**src/rtl/codec_pkg.sv**
```systemverilog
// Shared types and constants for the codec/FIR scheduler slice.
package codec_pkg;

    localparam int CODEC_DW = 24;

    typedef enum logic [1:0] {
        IDLE  = 2'd0,
        ISSUE = 2'd1,
        WAIT  = 2'd2
    } state_t;

    localparam logic CH_L = 1'b0;
    localparam logic CH_R = 1'b1;

    // Increment v, holding at the all-ones value of a w-bit field (w <= 32).
    function automatic logic [31:0] sat_inc(input logic [31:0] v, input int unsigned w);
        logic [31:0] lim;
        lim = 32'hFFFF_FFFF >> (32 - w);
        return (v >= lim) ? v : v + 32'd1;
    endfunction

endpackage

```
**src/rtl/codec_sat_cnt.sv**
```systemverilog
// Saturating event counter with synchronous clear; clear beats a same-cycle increment.
module codec_sat_cnt
    import codec_pkg::*;
#(
    parameter int W = 16
) (
    input  logic         clk,
    input  logic         rst,
    input  logic         clr,
    input  logic         inc,
    output logic [W-1:0] cnt
);

    always_ff @(posedge clk) begin
        if (rst || clr)
            cnt <= '0;
        else if (inc)
            cnt <= W'(sat_inc(32'(cnt), W));
    end

endmodule

```
**src/rtl/codec_fir_sched.sv**
```systemverilog
// Serialises L/R codec RX samples into one shared FIR and holds results for TX.
// Define CODEC_FIR_SCHED_STATS_EN to build the overrun/underrun event counters.
module codec_fir_sched
    import codec_pkg::*;
#(
    parameter int DW      = CODEC_DW,
    parameter int TIMEOUT = 400,
    parameter int CNT_W   = 16
) (
    input  logic             clk,
    input  logic             rst,
    input  logic [1:0]       rx_vld,
    input  logic [DW-1:0]    rx_data,
    output logic             fir_start,
    output logic             fir_ch,
    output logic [DW-1:0]    fir_din,
    input  logic             fir_dout_vld,
    input  logic [DW-1:0]    fir_dout,
    output logic [DW-1:0]    tx_din0,
    output logic [DW-1:0]    tx_din1,
    output logic [1:0]       tx_din_vld,
    input  logic [1:0]       tx_din_ack,
    input  logic             bypass,
    input  logic             clr_status,
    output logic [1:0]       ovr_flag,
    output logic [1:0]       udf_flag,
    output logic             tmo_flag,
    output logic [CNT_W-1:0] ovr_cnt,
    output logic [CNT_W-1:0] udf_cnt
);

    localparam int TW = $clog2(TIMEOUT + 1);

    state_t        state, state_nx;
    logic [1:0]    pend_vld;
    logic [DW-1:0] pend_data [2];
    logic          last_ch;
    logic [TW-1:0] tmo_cnt;

    logic          sel, issue, byp_wr, res_wr, tmo_hit;
    logic [1:0]    drain, tx_wr, ovr_ev, udf_ev;
    logic [DW-1:0] tx_wdata;

    // With both channels pending, serve the one not served last.
    assign sel = pend_vld[1] & (~pend_vld[0] | (last_ch == CH_L));

    always_comb begin
        state_nx = state;
        issue    = 1'b0;
        byp_wr   = 1'b0;
        res_wr   = 1'b0;
        tmo_hit  = 1'b0;
        case (state)
            IDLE: if (|pend_vld) begin
                if (bypass) byp_wr   = 1'b1;
                else        state_nx = ISSUE;
            end
            ISSUE: begin
                issue    = 1'b1;
                state_nx = WAIT;
            end
            WAIT: if (fir_dout_vld) begin
                res_wr   = 1'b1;
                state_nx = IDLE;
            end else if (tmo_cnt == TW'(TIMEOUT - 1)) begin
                tmo_hit  = 1'b1;
                state_nx = IDLE;
            end
            default: state_nx = IDLE;
        endcase
    end

    assign fir_start = issue;
    assign drain     = issue  ? (fir_ch ? 2'b10 : 2'b01) :
                       byp_wr ? (sel    ? 2'b10 : 2'b01) : 2'b00;
    assign tx_wr     = res_wr ? (fir_ch ? 2'b10 : 2'b01) :
                       byp_wr ? (sel    ? 2'b10 : 2'b01) : 2'b00;
    assign tx_wdata  = res_wr ? fir_dout : pend_data[sel];
    // A sample landing in the cycle its channel drains is a capture, not an overrun.
    assign ovr_ev    = rx_vld & pend_vld & ~drain;
    assign udf_ev    = tx_din_ack & ~tx_din_vld & ~tx_wr;

    always_ff @(posedge clk) begin
        if (rst) begin
            state   <= IDLE;
            fir_din <= '0;
            fir_ch  <= CH_L;
            last_ch <= CH_R;
            tmo_cnt <= '0;
        end else begin
            state <= state_nx;
            if (state == IDLE && |pend_vld) begin
                last_ch <= sel;
                if (!bypass) begin
                    fir_din <= pend_data[sel];
                    fir_ch  <= sel;
                end
            end
            if (issue)
                tmo_cnt <= '0;
            else if (state == WAIT)
                tmo_cnt <= tmo_cnt + 1'b1;
        end
    end

    always_ff @(posedge clk) begin
        if (rst) begin
            pend_vld     <= '0;
            pend_data[0] <= '0;
            pend_data[1] <= '0;
        end else begin
            pend_vld <= rx_vld | (pend_vld & ~drain);
            for (int c = 0; c < 2; c++)
                if (rx_vld[c]) pend_data[c] <= rx_data;
        end
    end

    always_ff @(posedge clk) begin
        if (rst) begin
            tx_din0    <= '0;
            tx_din1    <= '0;
            tx_din_vld <= '0;
        end else begin
            if (tx_wr[0]) tx_din0 <= tx_wdata;
            if (tx_wr[1]) tx_din1 <= tx_wdata;
            tx_din_vld <= tx_wr | (tx_din_vld & ~tx_din_ack);
        end
    end

    always_ff @(posedge clk) begin
        if (rst || clr_status) begin
            ovr_flag <= '0;
            udf_flag <= '0;
            tmo_flag <= 1'b0;
        end else begin
            ovr_flag <= ovr_flag | ovr_ev;
            udf_flag <= udf_flag | udf_ev;
            tmo_flag <= tmo_flag | tmo_hit;
        end
    end

`ifdef CODEC_FIR_SCHED_STATS_EN
    // Both channels erroring in one cycle counts as a single event.
    codec_sat_cnt #(.W(CNT_W)) u_ovr_cnt (
        .clk (clk), .rst (rst), .clr (clr_status), .inc (|ovr_ev), .cnt (ovr_cnt)
    );
    codec_sat_cnt #(.W(CNT_W)) u_udf_cnt (
        .clk (clk), .rst (rst), .clr (clr_status), .inc (|udf_ev), .cnt (udf_cnt)
    );
`else
    assign ovr_cnt = '0;
    assign udf_cnt = '0;
`endif

endmodule

```
**config.mk**
```make
export PLATFORM = asap7
export DESIGN_NAME = codec_fir_sched
export DESIGN_NICKNAME = d
export VERILOG_FILES = /design/src/rtl/codec_pkg.sv /design/src/rtl/codec_sat_cnt.sv /design/src/rtl/codec_fir_sched.sv
export SDC_FILE = /design/constraint.sdc
export NUM_CORES = 1
export LEC_CHECK = 0
export BUFFER_PORTS_ARGS = -buffer_cell BUFx2_ASAP7_75t_R
export CORE_MARGIN = 1
export CORE_UTILIZATION = 55
export CORNER = BC
export CTS_BUF_LIST = BUFx16f_ASAP7_75t_R
export DETAILED_ROUTE_END_ITERATION = 12
export GPL_TIMING_DRIVEN = 0
export PLACE_DENSITY = 0.87
export SLEW_MARGIN = 0
export SYNTH_ARGS = -nofsm -noshare
export SYNTH_HDL_FRONTEND = slang
export SYNTH_SLANG_ARGS = --single-unit
```
**constraint.sdc**
```tcl
# times in ps, capacitances in fF
create_clock -name clk -period 340 [get_ports clk]
set_input_delay 68 -clock clk [delete_from_list [all_inputs] [get_ports clk]]
set_output_delay 68 -clock clk [all_outputs]
set_load 1 [all_outputs]
```
==> metrics.yaml, run 1 <==
clock_network:
  path_clk_slew_ps: 9
  clkSinkCount: 142
  cts_resized: 0
  clkLatencyLatePin_ps: 49
  holdBufCountCts: 0
  cts_buffers: 17
  cts_root_buf: "BUFx16f"
  cts_tree: "built"
  h-tree-depth: 4
  cts_setup_buffers: 0
  clk_path_buf_depth: 2
floorplan:
  die_w_microns: 16.2
  initial_utilization_pct: 56.0
  ios: 170
  die_area_sq_um: 264
  core_region_area_sq_um: 199
  die_y_microns: 16.2
  placementRows: 52
flow_run:
  max_cap_viol_count: 0
cells_and_area:
  antennaDiodeCount: 0
  fin_nets: 1144
  design_area_sq_um: 134
  area.growth.synth_to_final_pct: 19.6
  drive_gt1_share_pct: 42.5
  stdcell_count: 1204
placement:
  place_ws_ps: 114
  portBuffers: 133
  placed_cell_area_sq_um: 126
  gp_congestion: 0.613
  dp.cells: 1172
  dp_hpwl_mm: 2.28
sta:
  setup_viol: 0
  rsz0062_at_grt: "false"
  finalCritPeriodShare_pct: 75.4
  fin_worst_skew_ps: 6.56
  worst_slack_ps: 83.6
  min_period_ps: 256
  tns_ps: 0
  max_freq_ghz: 3.90
  finalHoldViolCount: 0
  worst_pin_slew_ps: 48.4
  timing.slew.headroom_pct: 84.9
  drv_slew: 0
worst_setup_path:
  end_kind: "primary output"
  crit_type: "flip-flop to primary output"
  critical_path.startpoint: "state[1]"
  required_ps: 272
  r2r_slack_ps: 128
  cp-start-kind: "flip-flop"
  rr_worst_depth: 6
  cp_max_fo: 10
  crit_end: "fir_start"
  worstReg2RegEnd: "tx_din1[20]"
  r2r_start: "pend_vld[0]"
  crit_arrival_ps: 188
global_route:
  grt_util_all_layers_pct: 13.0
  grt.overflow.total: 0
  grt_max_degree: 17
  grt_pass1_vias: 8586
  grt_pass1_wl_mm: 4.37
synth:
  synth_warnings: 1
  synthArstFlopShare_pct: 0
  synth_top_flop_cell: "DFFHQNx1"
  synth.distinct_cells: 36
  yosysTopAreaCellShare_pct: 37.1
  postSynthCellCount: 904
  ys_seq_area_share_pct: 37.1
  synth_largest_area_cell: "DFFHQNx1"
  synth_area_leaders: "DFFHQNx1 37%, BUFx2 7.1%, AND3x1 6.5%, INVx1 6.4%, AO21x1 5.8%"
  ys_ff_latch: 142
  syn_avg_cell_area_sq_um: 0.124
  synth_common_cells: "164 x INVx1, 142 x DFFHQNx1, 109 x BUFx2"
  netlist_area_sq_um: 112
  synth.most_common_cell: "INVx1"
drt:
  routed_wirelength_mm: 2.90
  route.detailed.drc: 0
  viasPerCell: 7.87
  vias: 9476
  drt_iter0_drc: 231
  ant_nets: 0
  wl_per_cell_microns: 2.41
  first_pass_iters: 4
power_and_ir_drop:
  p_total_mw: 1.99
  max-vdd-ir-drop_mv: 5.86
  leakagePower_nw: 84.4
  pwr_density_cell_nw_per_um2: 14900
run_status:
  status: "completed"
hold_path:
  min_path_type: "flip-flop to flip-flop"
  min_path_cells: 1
-- cells by family after synthesis --
kind of cell,count (synthesis),synth area share [%]
buffers and inverters,293,15.4
AOI/OAI and AO/OA,285,32.4
and+or+nand+nor,179,14.5
DFF,142,37.1
xor gates and xnor gates,4,0.574
other,1,0.0392
-- routing by layer --
metal	up-vias	wire [microns]	GRT usage (%)
M7	-	7	0.325
M1	3536	-	-
M4	172	510	4.60
M5	13	132	4.22
M3	1049	1290	24.8
M2	4702	951	30.1
M6	4	8	0
-- where the power goes --
part / leakage (nW) / internal [mW] / switching, mW
logic: 53.6 / 0.175 / 0.184
registers: 23.1 / 0.687 / 0.0246
clock network: 7.71 / 0.602 / 0.315
-- area by class of cell --
type / count / area [sq um]
plain buffers: 126 / 9.84
repair buffers: 133 / 9.70
flip-flops and latches: 142 / 41.4
multi-input cells: 468 / 53.0
well taps: 104 / 3.03
clock inverters: 10 / 0.773
inverters: 167 / 7.39
tie cells: 32 / 1.40
fillers: 1048 / 65.8
clock buffers: 22 / 7.06
-- worst min path at each step --
stage,startpoint,endpoint,slack (ps)
2_1_floorplan,ovr_flag[0],ovr_flag[0],35
3_3_place_gp,ovr_flag[0],ovr_flag[0],36
3_5_place_dp,udf_flag[0],udf_flag[0],36
4_1_cts,udf_flag[0],udf_flag[0],36
5_1_grt,udf_flag[0],udf_flag[0],37
6_report,udf_flag[0],udf_flag[0],36
-- critical path, stage by stage (launching register included) --
cell	delay, ps
DFFHQNx1	45
BUFx3	26
BUFx2	27
NAND2x1	21
INVx1	8
BUFx2	14
-- cell usage in the layout (no fill, tap or decap), types with 26 or more instances in the layout --
cell type	count
BUFx2	242
INVx1	166
DFFHQNx1	142
AND3x1	83
AO21x1	74
OA21x2	33
OR3x1	32
TIELOx1	32
AOI21x1	29
NAND2x1	27
OA211x2	26
-- state kept, by name, indices dropped and copies added (netlist names), 2 cells and up --
register    flops
state           2
tx_din1        24
tmo_cnt         9
pend_vld        2
pend_data      48
tx_din_vld      2
tx_din0        24
fir_din        24
ovr_flag        2
udf_flag        2
-- metrics by stage --
step                      utilization [%]  hold slack (ps)
after CTS                            67.0             36.5
after floorplan                         -             35.1
after detailed placement             63.1             36.3
final                                67.0             36.1
after global placement               63.1             36.1
after global routing                 67.0             36.8
Note: power is estimated with default switching activity, not from simulation.
==> run 2: changes to the inputs <==
--- a/config.mk
+++ b/config.mk
@@ -5,6 +5,7 @@
 export SDC_FILE = /design/constraint.sdc
 export NUM_CORES = 1
 export LEC_CHECK = 0
+export ABC_AREA = 1
 export BUFFER_PORTS_ARGS = -buffer_cell BUFx2_ASAP7_75t_R
 export CORE_MARGIN = 1
 export CORE_UTILIZATION = 55
@@ -12,7 +13,7 @@
 export CTS_BUF_LIST = BUFx16f_ASAP7_75t_R
 export DETAILED_ROUTE_END_ITERATION = 12
 export GPL_TIMING_DRIVEN = 0
-export PLACE_DENSITY = 0.87
+export PLACE_DENSITY = 0.88
 export SLEW_MARGIN = 0
 export SYNTH_ARGS = -nofsm -noshare
 export SYNTH_HDL_FRONTEND = slang
==> constraint.sdc (replaced) <==
# times in ps, capacitances in fF
create_clock -name clk -period 265 [get_ports clk]
set_input_delay 53 -clock clk [delete_from_list [all_inputs] [get_ports clk]]
set_output_delay 53 -clock clk [all_outputs]
set_load 1 [all_outputs]
==> metrics.yaml, run 2 <==
run_status:
  status: "completed"  # unchanged
synth:
  synthArstFlopShare_pct: 0  # unchanged
  yosysTopAreaCellShare_pct: 38.7  # was 37.1%
  synth_comb_area_leader: "compound AO/OA/AOI/OAI gates"  # unchanged
  ys_seq_area_share_pct: 38.7  # was 37.1%
  synth_largest_area_cell: "DFFHQNx1"  # unchanged
  synth-compound-area-share_pct: 26.8  # was 32.4%
  synth_warnings: 1  # unchanged
  syn_avg_cell_area_sq_um: 0.122  # was 0.124 sq um
  synthAdderAreaFrac_pct: 0  # unchanged
  synth.distinct_cells: 23  # was 36
  synth.most_common_cell: "INVx1"  # unchanged
  synth_common_cells: "146 x INVx1, 142 x DFFHQNx1, 99 x AO21x1"  # was 164 x INVx1, 142 x DFFHQNx1, 109 x BUFx2
  synth-simple-area-share_pct: 21.6  # was 14.5%
  synth_area_leaders: "DFFHQNx1 39%, AOI21x1 9.4%, OAI21x1 8.5%, AO21x1 8.1%, INVx1 6.0%"  # was DFFHQNx1 37%, BUFx2 7.1%, AND3x1 6.5%, INVx1 6.4%, AO21x1 5.8%
  postSynthCellCount: 877  # was 904
  netlist_area_sq_um: 107  # was 112 sq um
  ys_ff_latch: 142  # unchanged
  synth_top_flop_cell: "DFFHQNx1"  # unchanged
  synth-xor-area-share_pct: 0  # was 0.574%
cells_and_area:
  drive_gt1_share_pct: 33.8  # was 42.5%
  largest_register_ffs: 48  # unchanged
  antennaDiodeCount: 0  # unchanged
  seqCellArea_sq_um: 41.4  # unchanged
  layout_common_cells: "197 x BUFx2, 147 x INVx1, 142 x DFFHQNx1, 99 x AO21x1, 86 x AOI21x1"  # was 242 x BUFx2, 166 x INVx1, 142 x DFFHQNx1, 83 x AND3x1, 74 x AO21x1
  design_area_sq_um: 128  # was 134 sq um
  fin_nets: 1121  # was 1144
  area.growth.synth_to_final_pct: 20.0  # was 19.6%
  stdcell_count: 1179  # was 1204
  fillers: 929  # was 1048
  final_common_cell: "BUFx2"  # unchanged
  largest_register: "pend_data"  # unchanged
  multi_input_area_sq_um: 51.8  # was 53.0 sq um
worst_setup_path:
  r2r_start: "pend_vld[0]"  # unchanged
  cp_max_fo: 5  # was 10
  end_kind: "primary output"  # unchanged
  crit_arrival_ps: 170  # was 188 ps
  rr_worst_depth: 6  # unchanged
  cp-start-kind: "flip-flop"  # unchanged
  r2r_slack_ps: 55  # was 128 ps
  crit_end: "fir_start"  # unchanged
  required_ps: 212  # was 272 ps
  worstReg2RegEnd: "tx_din0[5]"  # was tx_din1[20]
  critical_path.startpoint: "state[0]"  # was state[1]
  crit_type: "flip-flop to primary output"  # unchanged
clock_network:
  path_clk_slew_ps: 10  # was 9 ps
  cts_tree: "built"  # unchanged
  cts_resized: 0  # unchanged
  cts_setup_buffers: 0  # unchanged
  clkSinkCount: 142  # unchanged
  clk_path_buf_depth: 2  # unchanged
  holdBufCountCts: 0  # unchanged
  cts_root_buf: "BUFx16f"  # unchanged
  cts_buffers: 17  # unchanged
  clkLatencyLatePin_ps: 51  # was 49 ps
  h-tree-depth: 4  # unchanged
power_and_ir_drop:
  seqPwrFrac_pct: 37.3  # was 35.8%
  p_sw_share_pct: 28.3  # was 26.3%
  clkPwrFrac_pct: 43.5  # was 46.1%
  p_sw_mw: 0.703  # was 0.524 mW
  p_int_mw: 1.78  # was 1.46 mW
  max-vdd-ir-drop_mv: 9.00  # was 5.86 mV
  leakagePower_nw: 80.2  # was 84.4 nW
  p_comb_share_pct: 19.2  # was 18.1%
  p_total_mw: 2.48  # was 1.99 mW
  pwr_density_cell_nw_per_um2: 19300  # was 14900 nW/um^2
sta:
  tns_ps: 0  # unchanged
  drv_slew: 0  # unchanged
  worst_pin_slew_ps: 66.7  # was 48.4 ps
  finalCritPeriodShare_pct: 84.2
  worst_slack_ps: 41.8  # was 83.6 ps
  timing.slew.headroom_pct: 79.2  # was 84.9%
  fin_worst_skew_ps: 10.8  # was 6.56 ps
  rsz0062_at_grt: "false"  # unchanged
  finalHoldViolCount: 0  # unchanged
  max_freq_ghz: 4.48
  min_period_ps: 223
  setup_viol: 0  # unchanged
floorplan:
  die_y_microns: 15.9  # was 16.2 microns
  die_w_microns: 15.9  # was 16.2 microns
  core_region_area_sq_um: 191  # was 199 sq um
  ios: 170  # unchanged
  placementRows: 51  # was 52
  die_area_sq_um: 254  # was 264 sq um
  initial_utilization_pct: 56.0  # about the same
placement:
  portBuffers: 137  # was 133
  dp.cells: 1147  # was 1172
  placed_cell_area_sq_um: 121  # was 126 sq um
  dp_hpwl_mm: 1.76  # was 2.28 mm
  place_ws_ps: 60.9  # was 114 ps
  gp_congestion: 0.585  # was 0.613
drt:
  first_pass_iters: 4  # unchanged
  viasPerCell: 6.48  # was 7.87
  routed_wirelength_mm: 2.21  # was 2.90 mm
  vias: 7637  # was 9476
  wl_per_cell_microns: 1.88  # was 2.41 microns
  drt_iter0_drc: 157  # was 231
  route.detailed.drc: 0  # unchanged
  ant_nets: 0  # unchanged
global_route:
  grt_pass1_vias: 7384  # was 8586
  grt_max_degree: 17  # unchanged
  grt_util_all_layers_pct: 10.9  # was 13.0%
  grt_pass1_wl_mm: 3.48  # was 4.37 mm
  grt.overflow.total: 0  # unchanged
hold_path:
  min_path_type: "input port to flip-flop"  # was flip-flop to flip-flop
flow_run:
  max_cap_viol_count: 0  # unchanged
## run 2: cell count changes in the layout (fill, tap and decap cells not counted), moves of 25 or more
| cell | previous run | this run |
|---|---|---|
| NOR2x1 | 7 | 55 |
| OA21x2 | 33 | 6 |
| NOR2x2 | 1 | 39 |
| AO21x1 | 74 | 99 |
| OR3x1 | 32 | 1 |
| OAI21x1 | 3 | 78 |
| AND3x1 | 83 | 53 |
| AOI21x1 | 29 | 86 |
| BUFx2 | 242 | 197 |
## run 2: per-stage QoR
step           utilization, %  hold WS (ps)
2_1_floorplan               -          35.3
3_3_place_gp             63.5          36.4
3_5_place_dp             63.5          36.5
4_1_cts                  67.2          25.8
5_1_grt                  67.2          22.2
6_report                 67.2          22.4
## run 2: cell families (layout without fill, tap and decap cells)
family,after synthesis,in the layout
simple gates,229,229
compound gates,271,271
other cells,1,32
buf+inv,234,403
flops,142,142
## run 2: cell type report
class	count	share of cell area, %
Inverter	153	5.31
Tap cell	102	2.32
Clock inverter	13	0.806
Clock buffer	19	4.74
Sequential cell	142	32.2
Tie cell	32	1.09
Buffer	81	5.43
Timing Repair Buffer	137	7.77
Multi-Input combinational cell	500	40.3
## run 2: how the worst min path moves through the flow
stage                        to          start  cells past startpoint
6_report          tx_din_vld[0]  tx_din_ack[0]                      3
5_1_grt           tx_din_vld[0]  tx_din_ack[0]                      3
4_1_cts        pend_data[1][18]    rx_data[18]                      3
3_5_place_dp        ovr_flag[0]    ovr_flag[0]                      1
3_3_place_gp        ovr_flag[0]    ovr_flag[0]                      1
2_1_floorplan       ovr_flag[0]    ovr_flag[0]                      1
## run 2: power by group through the flow
stage	combinational (mW)	sequential, mW	clock, mW
final	0.478	0.926	1.08
after global routing	0.499	0.928	1.11
after CTS	0.478	0.928	1.08
after detailed placement	0.475	0.947	0
after global placement	0.470	0.946	0
after floorplan	0.373	0.944	0
## run 2: metal layers
| metal | GRT usage, % | share of wire [%] | wire, microns |
|---|---|---|---|
| M2 | 22.4 | 35 | 764 |
| M3 | 22.7 | 49 | 1100 |
| M4 | 3.58 | 9.0 | 199 |
| M5 | 4.67 | 7.0 | 154 |
| M6 | 0 | 0 | 0 |
| M7 | 0 | 0 | 0 |
## run 2: worst max-delay path, cell delays in order, from the launching register on
cell and delay, ps:
DFFHQNx1 55, INVx2 15, NAND2x1 24, INVx1 9, BUFx2 15
==> run 3: changes to the inputs <==
==> constraint.sdc (replaced) <==
# times in ps, capacitances in fF
create_clock -name clk -period 217 [get_ports clk]
set_input_delay 43.4 -clock clk [delete_from_list [all_inputs] [get_ports clk]]
set_output_delay 43.4 -clock clk [all_outputs]
set_load 1 [all_outputs]
==> metrics.yaml, run 3 (same netlist as run 2, synthesis figures left out) <==
run_status:
  status: "completed"  # unchanged
cells_and_area:
  largest_register: "pend_data"  # unchanged
  fin_util_pct: 67.2  # about the same
  antennaDiodeCount: 0  # unchanged
  fin_nets: 1121  # unchanged
  area.growth.synth_to_final_pct: 20.1  # was 20.0%
  drive_gt1_share_pct: 33.9  # was 33.8%
  layout_common_cells: "197 x BUFx2, 147 x INVx1, 141 x DFFHQNx1, 99 x AO21x1, 86 x AOI21x1"  # was 197 x BUFx2, 147 x INVx1, 142 x DFFHQNx1, 99 x AO21x1, 86 x AOI21x1
  final_common_cell: "BUFx2"  # unchanged
  stdcell_count: 1179  # unchanged
  fillers: 930  # was 929
  largest_register_ffs: 48  # unchanged
placement:
  dp_hpwl_mm: 1.76  # unchanged
  gp_congestion: 0.585  # unchanged
  dp.cells: 1147  # unchanged
  portBuffers: 137  # unchanged
  place_ws_ps: 18.3  # was 60.9 ps
clock_network:
  cts_setup_buffers: 0  # unchanged
  clkSinkCount: 142  # unchanged
  clk_path_buf_depth: 2  # unchanged
  cts_tree: "built"  # unchanged
  h-tree-depth: 4  # unchanged
  clkLatencyLatePin_ps: 51  # about the same
  path_clk_slew_ps: 10  # about the same
  cts_buffers: 17  # unchanged
  cts_root_buf: "BUFx16f"  # unchanged
power_and_ir_drop:
  max-vdd-ir-drop_mv: 11.0  # was 9.00 mV
  pwr_density_cell_nw_per_um2: 23600  # was 19300 nW/um^2
  leakagePower_nw: 80.2  # about the same
global_route:
  grt.overflow.total: 0  # unchanged
  grt_util_all_layers_pct: 10.9  # unchanged
  grt_pass1_vias: 7384  # unchanged
  grt_pass1_wl_mm: 3.48  # unchanged
  grt_max_degree: 17  # unchanged
floorplan:
  core_region_area_sq_um: 191  # unchanged
  placementRows: 51  # unchanged
  die_w_microns: 15.9  # unchanged
  die_y_microns: 15.9  # unchanged
  die_area_sq_um: 254  # unchanged
  ios: 170  # unchanged
  initial_utilization_pct: 56.0  # unchanged
sta:
  fin_worst_skew_ps: 10.8  # unchanged
  setup_viol: 0  # unchanged
  drv_slew: 0  # unchanged
  rsz0062_at_grt: "false"  # unchanged
  min_period_ps: 210
  worst_slack_ps: 7.39  # was 41.8 ps
  whs_ps: 12.8  # was 22.4 ps
  worst_pin_slew_ps: 66.7  # unchanged
  tns_ps: 0  # unchanged
  finalHoldViolCount: 0  # unchanged
  max_freq_ghz: 4.77
  timing.slew.headroom_pct: 79.2  # unchanged
  finalCritPeriodShare_pct: 96.6
worst_setup_path:
  critPathMostFrequentCell: "OAI21x1"
  r2r_slack_ps: 7  # was 55 ps
  cpPeakStageDelay_ps: 47  # was 55 ps
  crit_type: "flip-flop to flip-flop"  # was flip-flop to primary output
  end_kind: "flip-flop"  # was primary output
  path_cells: "OAI21x1 -> INVx1 -> OAI21x1 -> BUFx6f -> OAI21x1 -> NOR2x2"  # was INVx2 -> NAND2x1 -> INVx1 -> BUFx2
  critPathSlowestCell: "DFFHQNx1"  # unchanged
  path_buf_inv: 2  # was 3
  critical_path.startpoint: "pend_vld[0]"  # was state[0]
  r2r_start: "pend_vld[0]"  # unchanged
  crit_family: "compound AO/OA/AOI/OAI gates"  # was flip-flops
  cp_max_fo: 10  # was 5
  cp-start-kind: "flip-flop"  # unchanged
  required_ps: 249  # was 212 ps
  crit_arrival_ps: 242  # was 170 ps
drt:
  route.detailed.drc: 0  # unchanged
  first_pass_iters: 4  # unchanged
  viasPerCell: 6.48  # unchanged
  vias: 7637  # unchanged
  routed_wirelength_mm: 2.21  # unchanged
  drt_iter0_drc: 157  # unchanged
  wl_per_cell_microns: 1.88  # unchanged
  ant_nets: 0  # unchanged
hold_path:
  worstHoldStart: "tx_din_ack[0]"  # unchanged
  min_path_type: "input port to flip-flop"  # unchanged
flow_run:
  max_cap_viol_count: 0  # unchanged
[run 3: layer usage]
layer / vias to the layer above / global-route usage (%) / routed length [microns]
M3: 451 / 22.7 / 1100
M7: - / 0 / 0
M4: 143 / 3.58 / 199
M5: 0 / 4.67 / 154
M2: 3958 / 22.4 / 764
M1: 3085 / - / -
M6: 0 / 0 / 0
[run 3: worst reg2reg max path: stages (launching register included)]
cell,delay [ps]
DFFHQNx1,47
OAI21x1,29
INVx1,25
OAI21x1,40
BUFx6f,29
OAI21x1,14
NOR2x2,9
[run 3: layout make-up]
| type | instances | area (sq um) | share of cell area [%] |
|---|---|---|---|
| tie cells | 32 | 1.40 | 1.09 |
| clock buffers | 19 | 6.09 | 4.74 |
| clock inverters | 13 | 1.04 | 0.806 |
| multi-input cells | 500 | 51.8 | 40.3 |
| well taps | 102 | 2.97 | 2.32 |
| flip-flops and latches | 142 | 41.4 | 32.2 |
| plain buffers | 81 | 6.97 | 5.42 |
| inverters | 153 | 6.82 | 5.31 |
| repair buffers | 137 | 9.99 | 7.77 |
[run 3: repair_timing]
action                     CTS  global route
resized for setup            0             1
hold endpoints to repair     0             0
setup endpoints to repair    0             1
hold buffers                 0             0
[run 3: worst paths after layout]
path / to / cells past startpoint
hold / removal: tx_din_vld[0] / 3
setup reg to reg: tx_din0[5] / 6
hold reg to reg: ovr_flag[0] / 1
setup / recovery: tx_din0[5] / 6
[run 3: through the flow]
stage	power (mW)	area, sq um
floorplan	1.61	108
global placement	1.73	121
detailed placement	1.74	121
CTS	3.03	128
global route	3.10	128
finish	3.03	128
[run 3: report_power, final]
part | internal (mW) | switching [mW]
combinational | 0.250 | 0.333
clock | 0.831 | 0.488
sequential | 1.09 | 0.0369
